### src/rtl/turn_manager.sv
// Two-player board-game turn sequencer: dice roll, move, animation handshake, win detection.
// Optional question-box bonus move on tile 3 is enabled by defining QBOX_BONUS_EN.
module turn_manager #(
    parameter int unsigned NUM_TILES  = 10,
    parameter int unsigned TILE_X0    = 20,
    parameter int unsigned TILE_PITCH = 60
) (
    input  logic       clk,
    input  logic       rst,
    input  logic       btn_roll,
    input  logic       turn_done,
    output logic [9:0] player1_pos_x,
    output logic [9:0] player2_pos_x,
    output logic       pos_valid,
    output logic       active_player,
    output logic [2:0] dice_value,
    output logic       game_over,
    output logic       winner
);

`ifdef QBOX_BONUS_EN
    localparam bit BonusEn = 1'b1;
`else
    localparam bit BonusEn = 1'b0;
`endif

    // Wide enough to hold tile + 6 before clamping.
    localparam int unsigned TW = $clog2(NUM_TILES + 7);
    localparam logic [TW-1:0] LastTile = TW'(NUM_TILES);
    localparam logic [9:0] StartX = 10'(TILE_X0);

    typedef enum logic [2:0] {
        StIdle,
        StMove,
        StWaitDone,
        StBonus,
        StSwitch,
        StOver
    } state_e;

    state_e        state_q;
    logic          phase_q;
    logic          bonus_q;
    logic          btn_prev_q;
    logic          btn_seen_q;
    logic [2:0]    dice_cnt_q;
    logic [2:0]    dice_q;
    logic [TW-1:0] tile1_q;
    logic [TW-1:0] tile2_q;
    logic [9:0]    pos1_q;
    logic [9:0]    pos2_q;
    logic          pos_valid_q;
    logic          active_q;
    logic          game_over_q;
    logic          winner_q;

    logic          roll_req;
    logic [TW-1:0] cur_tile;
    logic [TW-1:0] step;
    logic [TW-1:0] sum;
    logic [TW-1:0] new_tile;
    logic [9:0]    cur_pos;

    always_comb begin
        // btn_seen_q blocks a level held high across reset from looking like a fresh edge.
        roll_req = btn_roll && !btn_prev_q && btn_seen_q;
        cur_tile = active_q ? tile2_q : tile1_q;
        step     = (state_q == StBonus) ? TW'(2) : TW'(dice_q);
        sum      = cur_tile + step;
        new_tile = (sum > LastTile) ? LastTile : sum;
        cur_pos  = 10'(TILE_X0 + TILE_PITCH * 32'(cur_tile));
    end

    always_ff @(posedge clk or posedge rst) begin
        if (rst) begin
            state_q     <= StIdle;
            phase_q     <= 1'b0;
            bonus_q     <= 1'b0;
            btn_prev_q  <= 1'b0;
            btn_seen_q  <= 1'b0;
            dice_cnt_q  <= 3'd1;
            dice_q      <= 3'd0;
            tile1_q     <= '0;
            tile2_q     <= '0;
            pos1_q      <= StartX;
            pos2_q      <= StartX;
            pos_valid_q <= 1'b0;
            active_q    <= 1'b0;
            game_over_q <= 1'b0;
            winner_q    <= 1'b0;
        end else begin
            btn_prev_q  <= btn_roll;
            btn_seen_q  <= 1'b1;
            dice_cnt_q  <= (dice_cnt_q == 3'd6) ? 3'd1 : dice_cnt_q + 3'd1;
            pos_valid_q <= 1'b0;
            unique case (state_q)
                StIdle: begin
                    if (roll_req) begin
                        dice_q  <= dice_cnt_q;
                        phase_q <= 1'b0;
                        state_q <= StMove;
                    end
                end
                StMove, StBonus: begin
                    // Phase 0 commits the tile, phase 1 publishes its position.
                    if (!phase_q) begin
                        if (active_q) tile2_q <= new_tile;
                        else          tile1_q <= new_tile;
                        if (state_q == StMove) bonus_q <= BonusEn && (sum == TW'(3));
                        phase_q <= 1'b1;
                    end else begin
                        if (active_q) pos2_q <= cur_pos;
                        else          pos1_q <= cur_pos;
                        pos_valid_q <= 1'b1;
                        phase_q     <= 1'b0;
                        state_q     <= StWaitDone;
                    end
                end
                StWaitDone: begin
                    if (turn_done) begin
                        if (cur_tile == LastTile) begin
                            game_over_q <= 1'b1;
                            winner_q    <= active_q;
                            state_q     <= StOver;
                        end else if (bonus_q) begin
                            bonus_q <= 1'b0;
                            state_q <= StBonus;
                        end else begin
                            state_q <= StSwitch;
                        end
                    end
                end
                StSwitch: begin
                    active_q <= ~active_q;
                    state_q  <= StIdle;
                end
                StOver: begin
                    state_q <= StOver;
                end
                default: state_q <= StIdle;
            endcase
        end
    end

    assign player1_pos_x = pos1_q;
    assign player2_pos_x = pos2_q;
    assign pos_valid     = pos_valid_q;
    assign active_player = active_q;
    assign dice_value    = dice_q;
    assign game_over     = game_over_q;
    assign winner        = winner_q;

endmodule

### config.mk
export PLATFORM = ihp-sg13g2
export DESIGN_NAME = turn_manager
export DESIGN_NICKNAME = d
export VERILOG_FILES = /design/src/rtl/turn_manager.sv
export SDC_FILE = /design/constraint.sdc
export NUM_CORES = 1
export LEC_CHECK = 0
export ABC_CLOCK_PERIOD_IN_PS = 2350
export BUFFER_PORTS_ARGS = -buffer_cell sg13g2_buf_4
export CORE_ASPECT_RATIO = 1.1
export CORE_UTILIZATION = 42
export DETAILED_ROUTE_END_ITERATION = 10
export PLACE_DENSITY = 0.69
export SYNTH_ARGS = -nofsm -noshare
export SYNTH_HDL_FRONTEND = slang
export SYNTH_SLANG_ARGS = --single-unit
### constraint.sdc
create_clock -name clk -period 2.35 [get_ports clk]
set_input_delay 0.235 -clock clk [delete_from_list [all_inputs] [get_ports clk]]
set_output_delay 0.235 -clock clk [all_outputs]
set_load 0.02 [all_outputs]
==> Word-level counts from Yosys, hierarchy flattened <==
Cells that the tools add are included.
{ "totals": {"register_bits": 47, "elab_cells": 71, "out_inout_bits": 27, "input_bits": 4} }
{ "classes": {"n_lt_le_gt_ge": 1, "n_eq_ne": 13, "addsub": 3, "muxes": 20, "bitwise": 2, "n_reduce_logical": 16, "mul": 1} }
{ "op_table": {"columns": ["cell", "n"], "rows": [
  ["$mux 3", 7],
  ["$reduce_and 3->1", 6],
  ["$ne 2x2->1 const B", 6],
  ["$pmux 3 s4", 1],
  ["$add 5x10->10 const A", 1],
  ["$mux 5", 2],
  ["$eq 3x3->1 const B", 3],
  ["$mul 4x5->8 const A", 1],
  ["$mux 1", 8],
  ["$eq 3x2->1 const B", 2],
  ["$add 5x3->5", 1],
  ["$eq 5x4->1 const B", 1],
  ["$gt 5x4->1 const B", 1],
  ["$reduce_and 5->1", 1],
  ["$pmux 1 s2", 2],
  ["$reduce_and 2->1", 2],
  ["$reduce_bool 2->1", 2],
  ["$add 3x1->3 const B", 1],
  ["$eq 3x1->1 const B", 1],
  ["$logic_not 3->1", 1],
  ["$logic_and 1x1->1", 2],
  ["$not 1->1", 2],
  ["$reduce_or 2->1", 1],
  ["$logic_not 1->1", 1]
]} }

==> Logic depth before layout (Yosys ltp) <==
Gate-level depths: netlist of run 1.
{ "depth": {"depth_word": 5, "ltp_mapped": 8, "ltp_nobuf": 5} }

==> Worst setup path before layout of run 1 <==
OpenSTA, ideal clock, no wires.
{ "synth_timing": {"path_type": "flip-flop to flip-flop", "start": "register active_q (netlist: active_player)", "end": "register tile1_q[1]", "t_arrival_ns": 1.126, "n_path_buf": 2, "t_required_ns": 2.231, "path_slack_ns": 1.105, "setup_ns": 0.119, "synth_period_minus_slack_ns": 1.245, "stages_incl_launch_ff": 8, "path_cell_list": "dfrbpq_1 buf_8 mux2_1 buf_4 a221oi_1 or4_1 nand3_1 a21o_1"} }
{ "synth_between": {"elab_chain_cells": 4, "elab_cells_between_ends": 6, "classes_between": "1 x add/sub; 1 x order compare; 2 x mux; 1 x bitwise; 1 x reduce/logical"} }
{ "synth_rtl": {"columns": ["item", "line_no", "source"], "rows": [
  ["start, declared", "53", "logic active_q;"],
  ["start signal, assigned", "134", "active_q <= ~active_q;"],
  ["$mux 5", "67", "cur_tile = active_q ? tile2_q : tile1_q;"],
  ["$add 5x3->5", "69", "sum = cur_tile + step;"],
  ["$gt 5x4->1", "70", "new_tile = (sum > LastTile) ? LastTile : sum;"],
  ["$mux 5", "70", null],
  ["end signal, assigned", "108", "else tile1_q <= new_tile;"],
  ["end, declared", "48", "logic [TW-1:0] tile1_q;"]
]} }
Several ways; a longest one is shown, not always the timed one.
A chain may end at the register's enable or synchronous reset.

==> Worst setup path after layout of run 1 <==
{ "layout_timing": {"start": "register active_q (netlist: active_player)", "end": "register winner_q (netlist: winner)"} }
{ "layout_between": {"elab_chain_cells": 3} }
{ "layout_rtl": {"columns": ["item", "line_no", "source"], "rows": [
  ["$mux 5", "67", null],
  ["$eq 5x4->1", "121", "if (cur_tile == LastTile) begin"],
  ["$reduce_and 3->1 (no source line)", null, null],
  ["end signal, assigned", "123", "winner_q <= active_q;"],
  ["end, declared", "55", "logic winner_q;"]
]} }
Several ways; a longest one is shown, not always the timed one.

==> run metrics, run 1 <==
layout cell share with drive strength beyond 1 12.9%; XOR/XNOR Fraction of Synth Area under 10%; largest net degree at the start of global routing 9; slack of the worst reg-to-reg path about 0.87 ns; clock-pin slew on the worst setup and hold paths 0.04 ns; 1st-pass router iterations 4; worst-skew pair later-pin latency around 0.23 ns; Port Buffers 26; vias per cell 6.13; Yosys reg bits 40; RR Endpoint winner; GRT Util Overall around 5.7%; status finished clean; vias in the first global route between 1500 and 2000; die width between 100 and 150 um; Initial Util between 40 and 50%; hold endpoint btn_prev_q; compound-gate portion of the synthesized area 13.3%; LEAKAGE slightly above 300 nW; CTS sink cnt 40; post-synthesis sequential area ratio about half; Ys Warns 1; Initial DRC Count between 100 and 150; simple-gate share of the synthesized area 21.5%; Worst Hold Depth 1; Final Hold Viols 0; reg-to-reg startpoint active_player; max-fanout violation count 0; Hold Path Origin btn_roll; worst-margin pin slew around 0.46 ns; Synth top area share around 50%; TNS Setup 0 ns; crit path kind flop to flop; boundary pin count 31; Final Critical Period 1.48 ns; mapped cell area between 3000 and 4000 um2; Overflow after GRT 0; Die ar. approximately 17000 um2; post-CTS setup buffers 0; Final #Nets between 200 and 300; critical path peak fanout 8; dominant cells by area after synthesis dfrbpq_1 (50%), mux2_1 (5.6%), o21ai_1 (4.6%); clock buffer depth 2; Fillers 534; # setup viols final 0; Root Buffer buf_4; initial antenna violation count 0; CTS Buf Count 9; Worst setup EP type flop; RSZ-0062 raised after global routing no; critical path arrival 1.59 ns; H-tree depth 3; Die Span Y approximately 140 um; Final Power approximately 0.003 W; Max-Cap Viols 0; Routed Metal2 length around 3400 um; Syn Inst Count roughly 240; DRC 0; clock skew between 0.006 and 0.007 ns; num tapcells 0; crit path launch active_player; Rel. slew slack 81.6%; core area 9010 um2; Max rail drop VDD roughly 3.2 mV; Metal4 WL roughly 400 um; mux contribution to synthesized area between 5 and 6%; ant diodes 0; via count ~1700; Yosys top cell by area dfrbpq_1; syn_area_per_cell roughly 16 um2; P&R area growth vs syn 13.3%; drt wl/cell between 20 and 25 um; Worst setup SP type flop; Post-CTS Hold Buffers 0; largest family of logic cells by synthesized area simple AND/OR/NAND/NOR gates; ANT nets after route 0; Metal3 WL ~2800 um; library cells used by synthesis 31; HP Class input port to flop; final wirelength between 6000 and 7000 um; Final period util a little over three fifths; Core Util, Final between 40 and 50%; post_cts resized 0; HPWL after DPL just over 5000 um; CTS tree done; CP required ~2.5 ns; first-pass GRT wire length roughly 11000 um; Final Max Slew Viols 0; Max Clk Rate just under 700 MHz; Placer Congestion roughly 0.47; Cell Pwr Density a little under 700 nW/um2; reg2reg path depth 6; row cnt 26
[power breakdown]
| group | internal [W] | switching [W] |
|---|---|---|
| combinational | 0.000588 | 0.000717 |
| clock | 0.000140 | 0.000144 |
| sequential | 0.00129 | 0.000111 |
| total | 0.00202 | 0.000972 |
[stage by stage]
step                hold slack (ns)  std cells  instance area, um2  setup WS, ns
floorplan                     0.265        241                3930          1.10
global placement              0.283        271                4290         0.943
detailed placement            0.281        271                4290         0.895
CTS                          0.0875        280                4430         0.879
global route                 0.0749        280                4430         0.756
finish                       0.0993        280                4430         0.866
[placed cells by master, fill, tap and decap left out, types with 2 or more instances in the layout]
| cell type | count |
|---|---|
| a21o_1 | 7 |
| a21oi_1 | 16 |
| a221oi_1 | 5 |
| a22oi_1 | 3 |
| and2_1 | 7 |
| and4_1 | 4 |
| buf_1 | 24 |
| buf_4 | 35 |
| dfrbpq_1 | 40 |
| inv_1 | 15 |
| mux2_1 | 12 |
| nand2_1 | 16 |
| nand2b_1 | 11 |
| nand3_1 | 8 |
| nand3b_1 | 3 |
| nand4_1 | 3 |
| nor2_1 | 20 |
| nor2b_1 | 6 |
| nor3_1 | 3 |
| nor4_1 | 3 |
| o21ai_1 | 20 |
| or2_1 | 4 |
| or4_1 | 2 |
| tielo | 4 |
| xnor2_1 | 4 |
| xor2_1 | 2 |
[worst max path at each step]
stage | endpoint | slack [ns] | cells past startpoint
CTS | winner | 0.88 | 6
global route | winner | 0.76 | 6
detailed placement | winner | 0.89 | 6
global placement | tile1_q[1] | 0.94 | 7
finish | winner | 0.87 | 6
floorplan | tile1_q[1] | 1.10 | 7
[layout make-up]
class / count / area [um2] / area share [%]
repair buffers: 50 / 552 / 12.5
inverters: 15 / 81.6 / 1.85
multi-input cells: 161 / 1670 / 37.6
flip-flops and latches: 40 / 1960 / 44.3
tie cells: 5 / 36.3 / 0.820
clock buffers: 9 / 131 / 2.95
[registers in the layout, indices dropped and copies added, names as in the netlist, 3 cells and up]
signal / cells
player2_pos_x: 8
state_q: 3
dice_value: 3
player1_pos_x: 8
tile1_q: 4
tile2_q: 4
dice_cnt_q: 3
[metal layers]
metal   part of all wire [%]  up-vias  GRT usage (%)
Metal5                     0        -              0
Metal4                   6.1        0          0.224
Metal3                    43       54           8.74
Metal2                    51      745           14.6
Metal1                     -      917              -
[kinds of logic after synthesis]
group,count (synthesis)
simple gates,92
compound gates,51
flops,40
xor+xnor,6
buf+inv,35
mux,12
other cells,2
[cells in the mapped netlist]
cell type / n
a21o_1: 7
buf_8: 1
nor4_2: 1
or2_1: 4
inv_1: 15
tiehi: 1
nand2b_1: 11
nor2_1: 20
xnor2_1: 4
and2_1: 7
or3_1: 1
dfrbpq_1: 40
nand4_1: 3
nand3_1: 8
o21ai_1: 20
a21oi_1: 16
nor4_1: 3
a221oi_1: 5
a22oi_1: 3
or4_1: 2
buf_1: 12
tielo: 1
xor2_1: 2
buf_2: 5
nand3b_1: 3
and4_1: 4
mux2_1: 12
nor3_1: 3
buf_4: 2
nand2_1: 16
nor2b_1: 6
[critical path, stage by stage, from the launching register on]
cell	delay (ns)
dfrbpq_1	0.20
buf_1	0.18
mux2_1	0.28
buf_1	0.15
nor4_2	0.23
nand3_1	0.17
mux2_1	0.16
No activity file was read; power rests on OpenSTA's default activity.
==> run 2: changes to the inputs <==
--- a/config.mk
+++ b/config.mk
@@ -5,12 +5,13 @@
 export SDC_FILE = /design/constraint.sdc
 export NUM_CORES = 1
 export LEC_CHECK = 0
-export ABC_CLOCK_PERIOD_IN_PS = 2350
+export ABC_AREA = 1
+export ABC_CLOCK_PERIOD_IN_PS = 1400
 export BUFFER_PORTS_ARGS = -buffer_cell sg13g2_buf_4
 export CORE_ASPECT_RATIO = 1.1
 export CORE_UTILIZATION = 42
 export DETAILED_ROUTE_END_ITERATION = 10
-export PLACE_DENSITY = 0.69
+export PLACE_DENSITY = 0.7
 export SYNTH_ARGS = -nofsm -noshare
 export SYNTH_HDL_FRONTEND = slang
 export SYNTH_SLANG_ARGS = --single-unit
==> constraint.sdc (replaced) <==
create_clock -name clk -period 1.4 [get_ports clk]
set_input_delay 0.14 -clock clk [delete_from_list [all_inputs] [get_ports clk]]
set_output_delay 0.14 -clock clk [all_outputs]
set_load 0.02 [all_outputs]
==> run 2 against run 1 <==
  * Sequential power increased by 68%
  * Wire length shrank 15%
  * Register-to-register slack got worse by 0.76 ns
  * Critical path type is now input port to flop
  * Critical endpoint is now player2_pos_x[6]
==> run metrics, run 2 <==
status finished clean; Overflow after GRT 0; CP required approximately 1.5 ns; H-tree depth 3; Top FF cell, synth dfrbpq_1; boundary pin count 31; Hold Path Origin turn_done; simple-gate share of the synthesized area between 20% and 30%; first-pass GRT wire length ~9300 um; Metal3 WL about 2500 um; ant diodes 0; max-fanout violation count 0; Worst setup SP type input port; reg-to-reg startpoint active_player; Routed Metal2 length 2990 um; hold endpoint game_over; CTS tree done; Yosys reg bits 40; GRT Util Overall roughly 5.3%; Worst setup EP type flop; ANT nets after route 0; most frequent cells in the layout dfrbpq_1 (39), buf_4 (37), nand2_1 (34); Final period util roughly 93%; compound-gate portion of the synthesized area 7.67%; commonest non-fill, non-tap cell in the layout dfrbpq_1; Initial Util between 40% and 50%; Port Buffers 26; Synth top area share a little under three fifths; vias in the first global route around 1500; critical path arrival 1.42 ns; Final Max Slew Viols 0; layout cell share with drive strength beyond 1 between 20% and 30%; die width between 100 and 150 um; placed cells 260; count leader, synth dfrbpq_1; 1st-pass router iterations 5; vias per cell approximately 5.4; Max Clk Rate around 760 MHz; P&R area growth vs syn 20.3%; CTS sink cnt 40; clock buffer depth 2; HPWL after DPL between 4000 and 5000 um; initial antenna violation count 0; largest net degree at the start of global routing 9; slack of the worst reg-to-reg path ~0.11 ns; worst-margin pin slew around 0.3 ns; mux contribution to synthesized area under 10%; critical path peak fanout 5; Max rail drop VDD ~7 mV; row cnt 25; HP Class input port to flop; Initial DRC Count 70; via count ~1500; Root Buffer buf_4; RR Endpoint tile1_q[2]; Fillers roughly 470; Final Hold Viols 0; Metal4 WL about 160 um; reg2reg path depth 11; LEAKAGE 274 nW; RSZ-0062 raised after global routing no; drt wl/cell 20.5 um; crit path kind input port to flop; Final Critical Period 1.31 ns; XOR/XNOR Fraction of Synth Area 2.45%; post-synthesis sequential area ratio around 55%; Ys Warns 1; Rel. slew slack between 80 and 90%; mapped cell area roughly 3500 um2; clock skew 0.00505 ns; Die Span Y 131 um; synth cell count leaders dfrbpq_1 (40), nand2_1 (34), inv_1 (23); # setup viols final 0; Multi-input gate area about 1300 um2; dominant cells by area after synthesis dfrbpq_1 (55%), nand2_1 (7.0%), mux2_1 (4.6%); Layout Cells excl Fill between 200 and 300; Worst Hold Depth 3; final wirelength approximately 5600 um; Final #Nets between 200 and 300; library cells used by synthesis 28; Placer Congestion around 0.47; register area 1960 um2; crit path launch btn_roll; largest family of logic cells by synthesized area simple AND/OR/NAND/NOR gates; Cell Pwr Density around 1100 nW/um2; worst-skew pair later-pin latency roughly 0.23 ns; core area about 8300 um2; Syn Inst Count approximately 220; syn_area_per_cell roughly 17 um2; clock-pin slew on the worst setup and hold paths about 0.040 ns; Yosys top cell by area dfrbpq_1; CTS Buf Count 9; Max-Cap Viols 0; Die ar. 16100 um2; num tapcells 0; TNS Setup 0 ns; DRC 0
==> run 2: changes by cell type after synthesis, moves of 5 or more <==
cell	previous run	this run
nor2b_1	6	1
nand2b_1	11	4
inv_1	15	23
buf_1	12	4
nand2_1	16	34
and2_1	7	2
a21o_1	7	2
nand2_2	0	11
a221oi_1	5	0
o21ai_1	20	12
inv_2	0	6
==> run 2: kinds of logic after synthesis <==
| logic type | count (synthesis) |
|---|---|
| and+or+nand+nor | 93 |
| AOI/OAI and AO/OA | 28 |
| DFF | 40 |
| other | 2 |
| xor gates and xnor gates | 6 |
| buffers and inverters | 37 |
| muxes | 9 |
==> run 2: per-layer routing <==
metal	track usage, %	share of wire [%]	vias up
Metal3	8.31	44	25
Metal1	-	-	816
Metal4	0	2.9	0
Metal5	0	0	-
Metal2	13.7	53	630
==> run 2: worst max path at each step <==
stage / slack, ns / cells past startpoint / endpoint
2_1_floorplan: 0.09 / 13 / tile1_q[1]
3_3_place_gp: 0.12 / 15 / tile2_q[1]
3_5_place_dp: 0.11 / 15 / tile2_q[1]
4_1_cts: 0.04 / 10 / player1_pos_x[6]
5_1_grt: 0.0004 / 10 / player2_pos_x[6]
6_report: 0.09 / 10 / player2_pos_x[6]
==> run 2: final cells by class <==
class / instances / share of cell area [%]
Sequential cell: 40 / 45.9
Multi-Input combinational cell: 136 / 30.7
Timing Repair Buffer: 54 / 15.3
Inverter: 30 / 4.21
Clock buffer: 9 / 3.06
Tie cell: 5 / 0.850
==> run 2: critical path: stages <==
cell           delay, ns
dlygate4sd3_1       0.35
buf_4               0.09
nand3b_1            0.10
nand2_1             0.08
nand3_1             0.12
nor2_2              0.09
inv_1               0.07
nor2_2              0.12
buf_8               0.11
mux2_1              0.15
==> run 2: where the power goes <==
group | total (W) | internal [W] | switching (W)
clock | 0.000473 | 0.000235 | 0.000238
sequential | 0.00235 | 0.00216 | 0.000185
combinational | 0.00203 | 0.000929 | 0.00110
total | 0.00485 | 0.00333 | 0.00152
==> run 2: metrics by stage <==
stage	instance area, um2	total power (W)	setup WS, ns	hold slack, ns	utilization, %
global placement	4060	0.00433	0.116	0.237	49.2
detailed placement	4060	0.00435	0.114	0.238	49.2
global route	4270	0.00519	0.000381	0.0967	51.7
finish	4270	0.00485	0.0916	0.116	51.7
CTS	4210	0.00483	0.0353	0.109	51.0
floorplan	3570	0.00369	0.0883	0.172	-
==> run 2: what timing repair did <==
action                                  4_1_cts  5_1_grt
gates resized for setup                       0        3
endpoints found under the hold margin         1        0
endpoints found under the setup margin        0       19
setup buffers                                 0        4
hold buffers                                  1        0
==> run 3: changes to the inputs <==
--- a/config.mk
+++ b/config.mk
@@ -5,13 +5,13 @@
 export SDC_FILE = /design/constraint.sdc
 export NUM_CORES = 1
 export LEC_CHECK = 0
-export ABC_AREA = 1
+export ABC_AREA = 0
 export ABC_CLOCK_PERIOD_IN_PS = 1400
 export BUFFER_PORTS_ARGS = -buffer_cell sg13g2_buf_4
 export CORE_ASPECT_RATIO = 1.1
 export CORE_UTILIZATION = 42
 export DETAILED_ROUTE_END_ITERATION = 10
-export PLACE_DENSITY = 0.7
+export PLACE_DENSITY = 0.69
 export SYNTH_ARGS = -nofsm -noshare
 export SYNTH_HDL_FRONTEND = slang
 export SYNTH_SLANG_ARGS = --single-unit
==> run 3 against run 2 <==
  * Total power is 5.3% higher
  * Register-to-register slack about the same
  * Worst setup slack better by 0.021 ns
  * Global-route usage rose by 0.57 points
  * Cell count grew 5.5%
  * Clock power is 1% higher
  * Critical path type is now flop to flop
  * Combinational power up 10%
  * Clock skew down 0.00096 ns
  * Critical path depth fell by 3
  * Maximum frequency is 1.6% higher
  * Wire length up 23%
  * Highest routed layer unchanged
==> run metrics, run 3 (synthesis results as in run 1) <==
drt wl/cell between 20 and 25 um; clock skew between 0.004 and 0.005 ns; worst-margin pin slew between 0.2 and 0.3 ns; Net Sw Frac 32.8%; largest net degree at the start of global routing 9; crit path cell chain buf_1 -> mux2_1 -> buf_1 -> nor2b_1 -> nand2b_1 -> o21ai_1 -> nand2b_1; initial antenna violation count 0; register area 1960 um2; layout cell share with drive strength beyond 1 14.9%; top sig layer Metal4; Final period util just over 90%; Die ar. between 15000 and 20000 um2; vias per cell between 6 and 7; Psw 0.00168 W; GRT Util Overall between 5 and 6%; Metal4 WL 280 um; Overflow after GRT 0; commonest non-fill, non-tap cell in the layout dfrbpq_1; Placer Congestion roughly 0.47; core area 9010 um2; crit path kind flop to flop; Core Util, Final between 50% and 60%; ant diodes 0; Initial Util a little over two fifths; boundary pin count 31; final wirelength about 6900 um; Final #Nets around 300; Worst setup EP type flop; Port Buffers 26; Initial DRC Count 118; HP Class input port to flop; Max Clk Rate 777 MHz; power share of the combinational group a little over two fifths; # setup viols final 0; die width 127 um; LEAKAGE 300 nW; Die Span Y 136 um; vias in the first global route 1768; worst-skew pair later-pin latency around 0.23 ns; max-fanout violation count 0; TNS Setup 0 ns; Final Max Slew Viols 0; Max-Cap Viols 0; HPWL after DPL about 5400 um; num tapcells 0; part of the power in registers 46.8%; most frequent cells in the layout dfrbpq_1 (40), buf_4 (35), buf_1 (26); internal power 0.00343 W; clock power share 9.4%; critical path peak fanout 7; Fillers between 500 and 600; CTS Buf Count 9; Worst setup SP type flop; CP required about 1.5 ns; 1st-pass router iterations 4; CTS tree done; Final Critical Period about 1.3 ns; Worst path max stage delay 0.24 ns; Slowest-stage cell, CP dfrbpq_1; Routed Metal2 length approximately 3600 um; Final Hold Viols 0; Multi-input gate area around 1700 um2; P&R area growth vs syn 15.9%; Rel. slew slack about 90%; status finished clean; row cnt 26; H-tree depth 3; CTS sink cnt 40; Root Buffer buf_4; critical path arrival between 1 and 1.5 ns; clock buffer depth 2; Final Power approximately 0.005 W; first-pass GRT wire length ~11000 um; Max rail drop VDD about 9.5 mV; clock-pin slew on the worst setup and hold paths around 0.040 ns; via count 1793; slack of the worst reg-to-reg path between 0.1 and 0.15 ns; Cell Pwr Density 1130 nW/um2; RSZ-0062 raised after global routing no; DRC 0; Metal3 WL about 3000 um; ANT nets after route 0
## run 3: cell types whose count changed in the layout (fill, tap and decap cells not counted), moves of 5 or more
cell | before | now
a221oi_1 | 0 | 5
nand2_2 | 11 | 0
inv_1 | 23 | 15
nor2b_1 | 1 | 6
inv_2 | 6 | 0
nand2b_1 | 4 | 11
o21ai_1 | 12 | 20
and2_1 | 2 | 7
a21o_1 | 2 | 7
nand2_1 | 34 | 16
buf_2 | 0 | 5
## run 3: repair_timing
action	CTS	global route
gates resized for setup	0	1
endpoints found under the hold margin	1	0
setup endpoints to repair	0	4
setup buffers	0	2
hold buffers	1	0
## run 3: area by class of cell
type / count / area share [%]
sequential: 40 / 43.3
multi-input combinational: 161 / 36.9
clock buffer: 9 / 2.88
tie: 5 / 0.801
inverter: 15 / 1.80
timing repair buffer: 59 / 14.4
## run 3: metal layers
layer | vias to the layer above | GRT usage [%]
Metal5 | - | 0
Metal1 | 942 | -
Metal3 | 40 | 8.78
Metal2 | 811 | 15.3
Metal4 | 0 | 0.392
## run 3: final timing paths
kind,from,endpoint,cells past startpoint
max,active_player,tile2_q[2],7
min,turn_done,state_q[2],4
max reg2reg,active_player,tile2_q[2],7
min reg2reg,dice_cnt_q[0],dice_cnt_q[0],1
max in group asynchronous,rst,tile2_q[2],4
min in group asynchronous,rst,game_over,2
## run 3: per-stage QoR
stage               instance area, um2  worst slack (ns)  cells  hold slack, ns
floorplan                         3930             0.155    241           0.172
global placement                  4360             0.150    277           0.235
detailed placement                4360             0.118    277           0.235
CTS                               4510            0.0874    287           0.193
global route                      4530           0.00522    289           0.184
finish                            4530             0.113    289           0.197
## run 3: power groups by stage
stage,combinational (W),sequential (W),clock (W)
after CTS,0.00223,0.00240,0.000491
final,0.00224,0.00239,0.000480
after global placement,0.00218,0.00240,0
after detailed placement,0.00221,0.00241,0
after floorplan,0.00145,0.00245,0
after global routing,0.00247,0.00244,0.000543
## run 3: worst max-delay path, delay by kind of cell, from the launching register on
kind,cells,cell delay (ns)
buffers and inverters,2,0.33
AND/OR/NAND/NOR,3,0.32
flip-flops,1,0.24
multiplexers,1,0.19
AO/OA/AOI/OAI,1,0.09
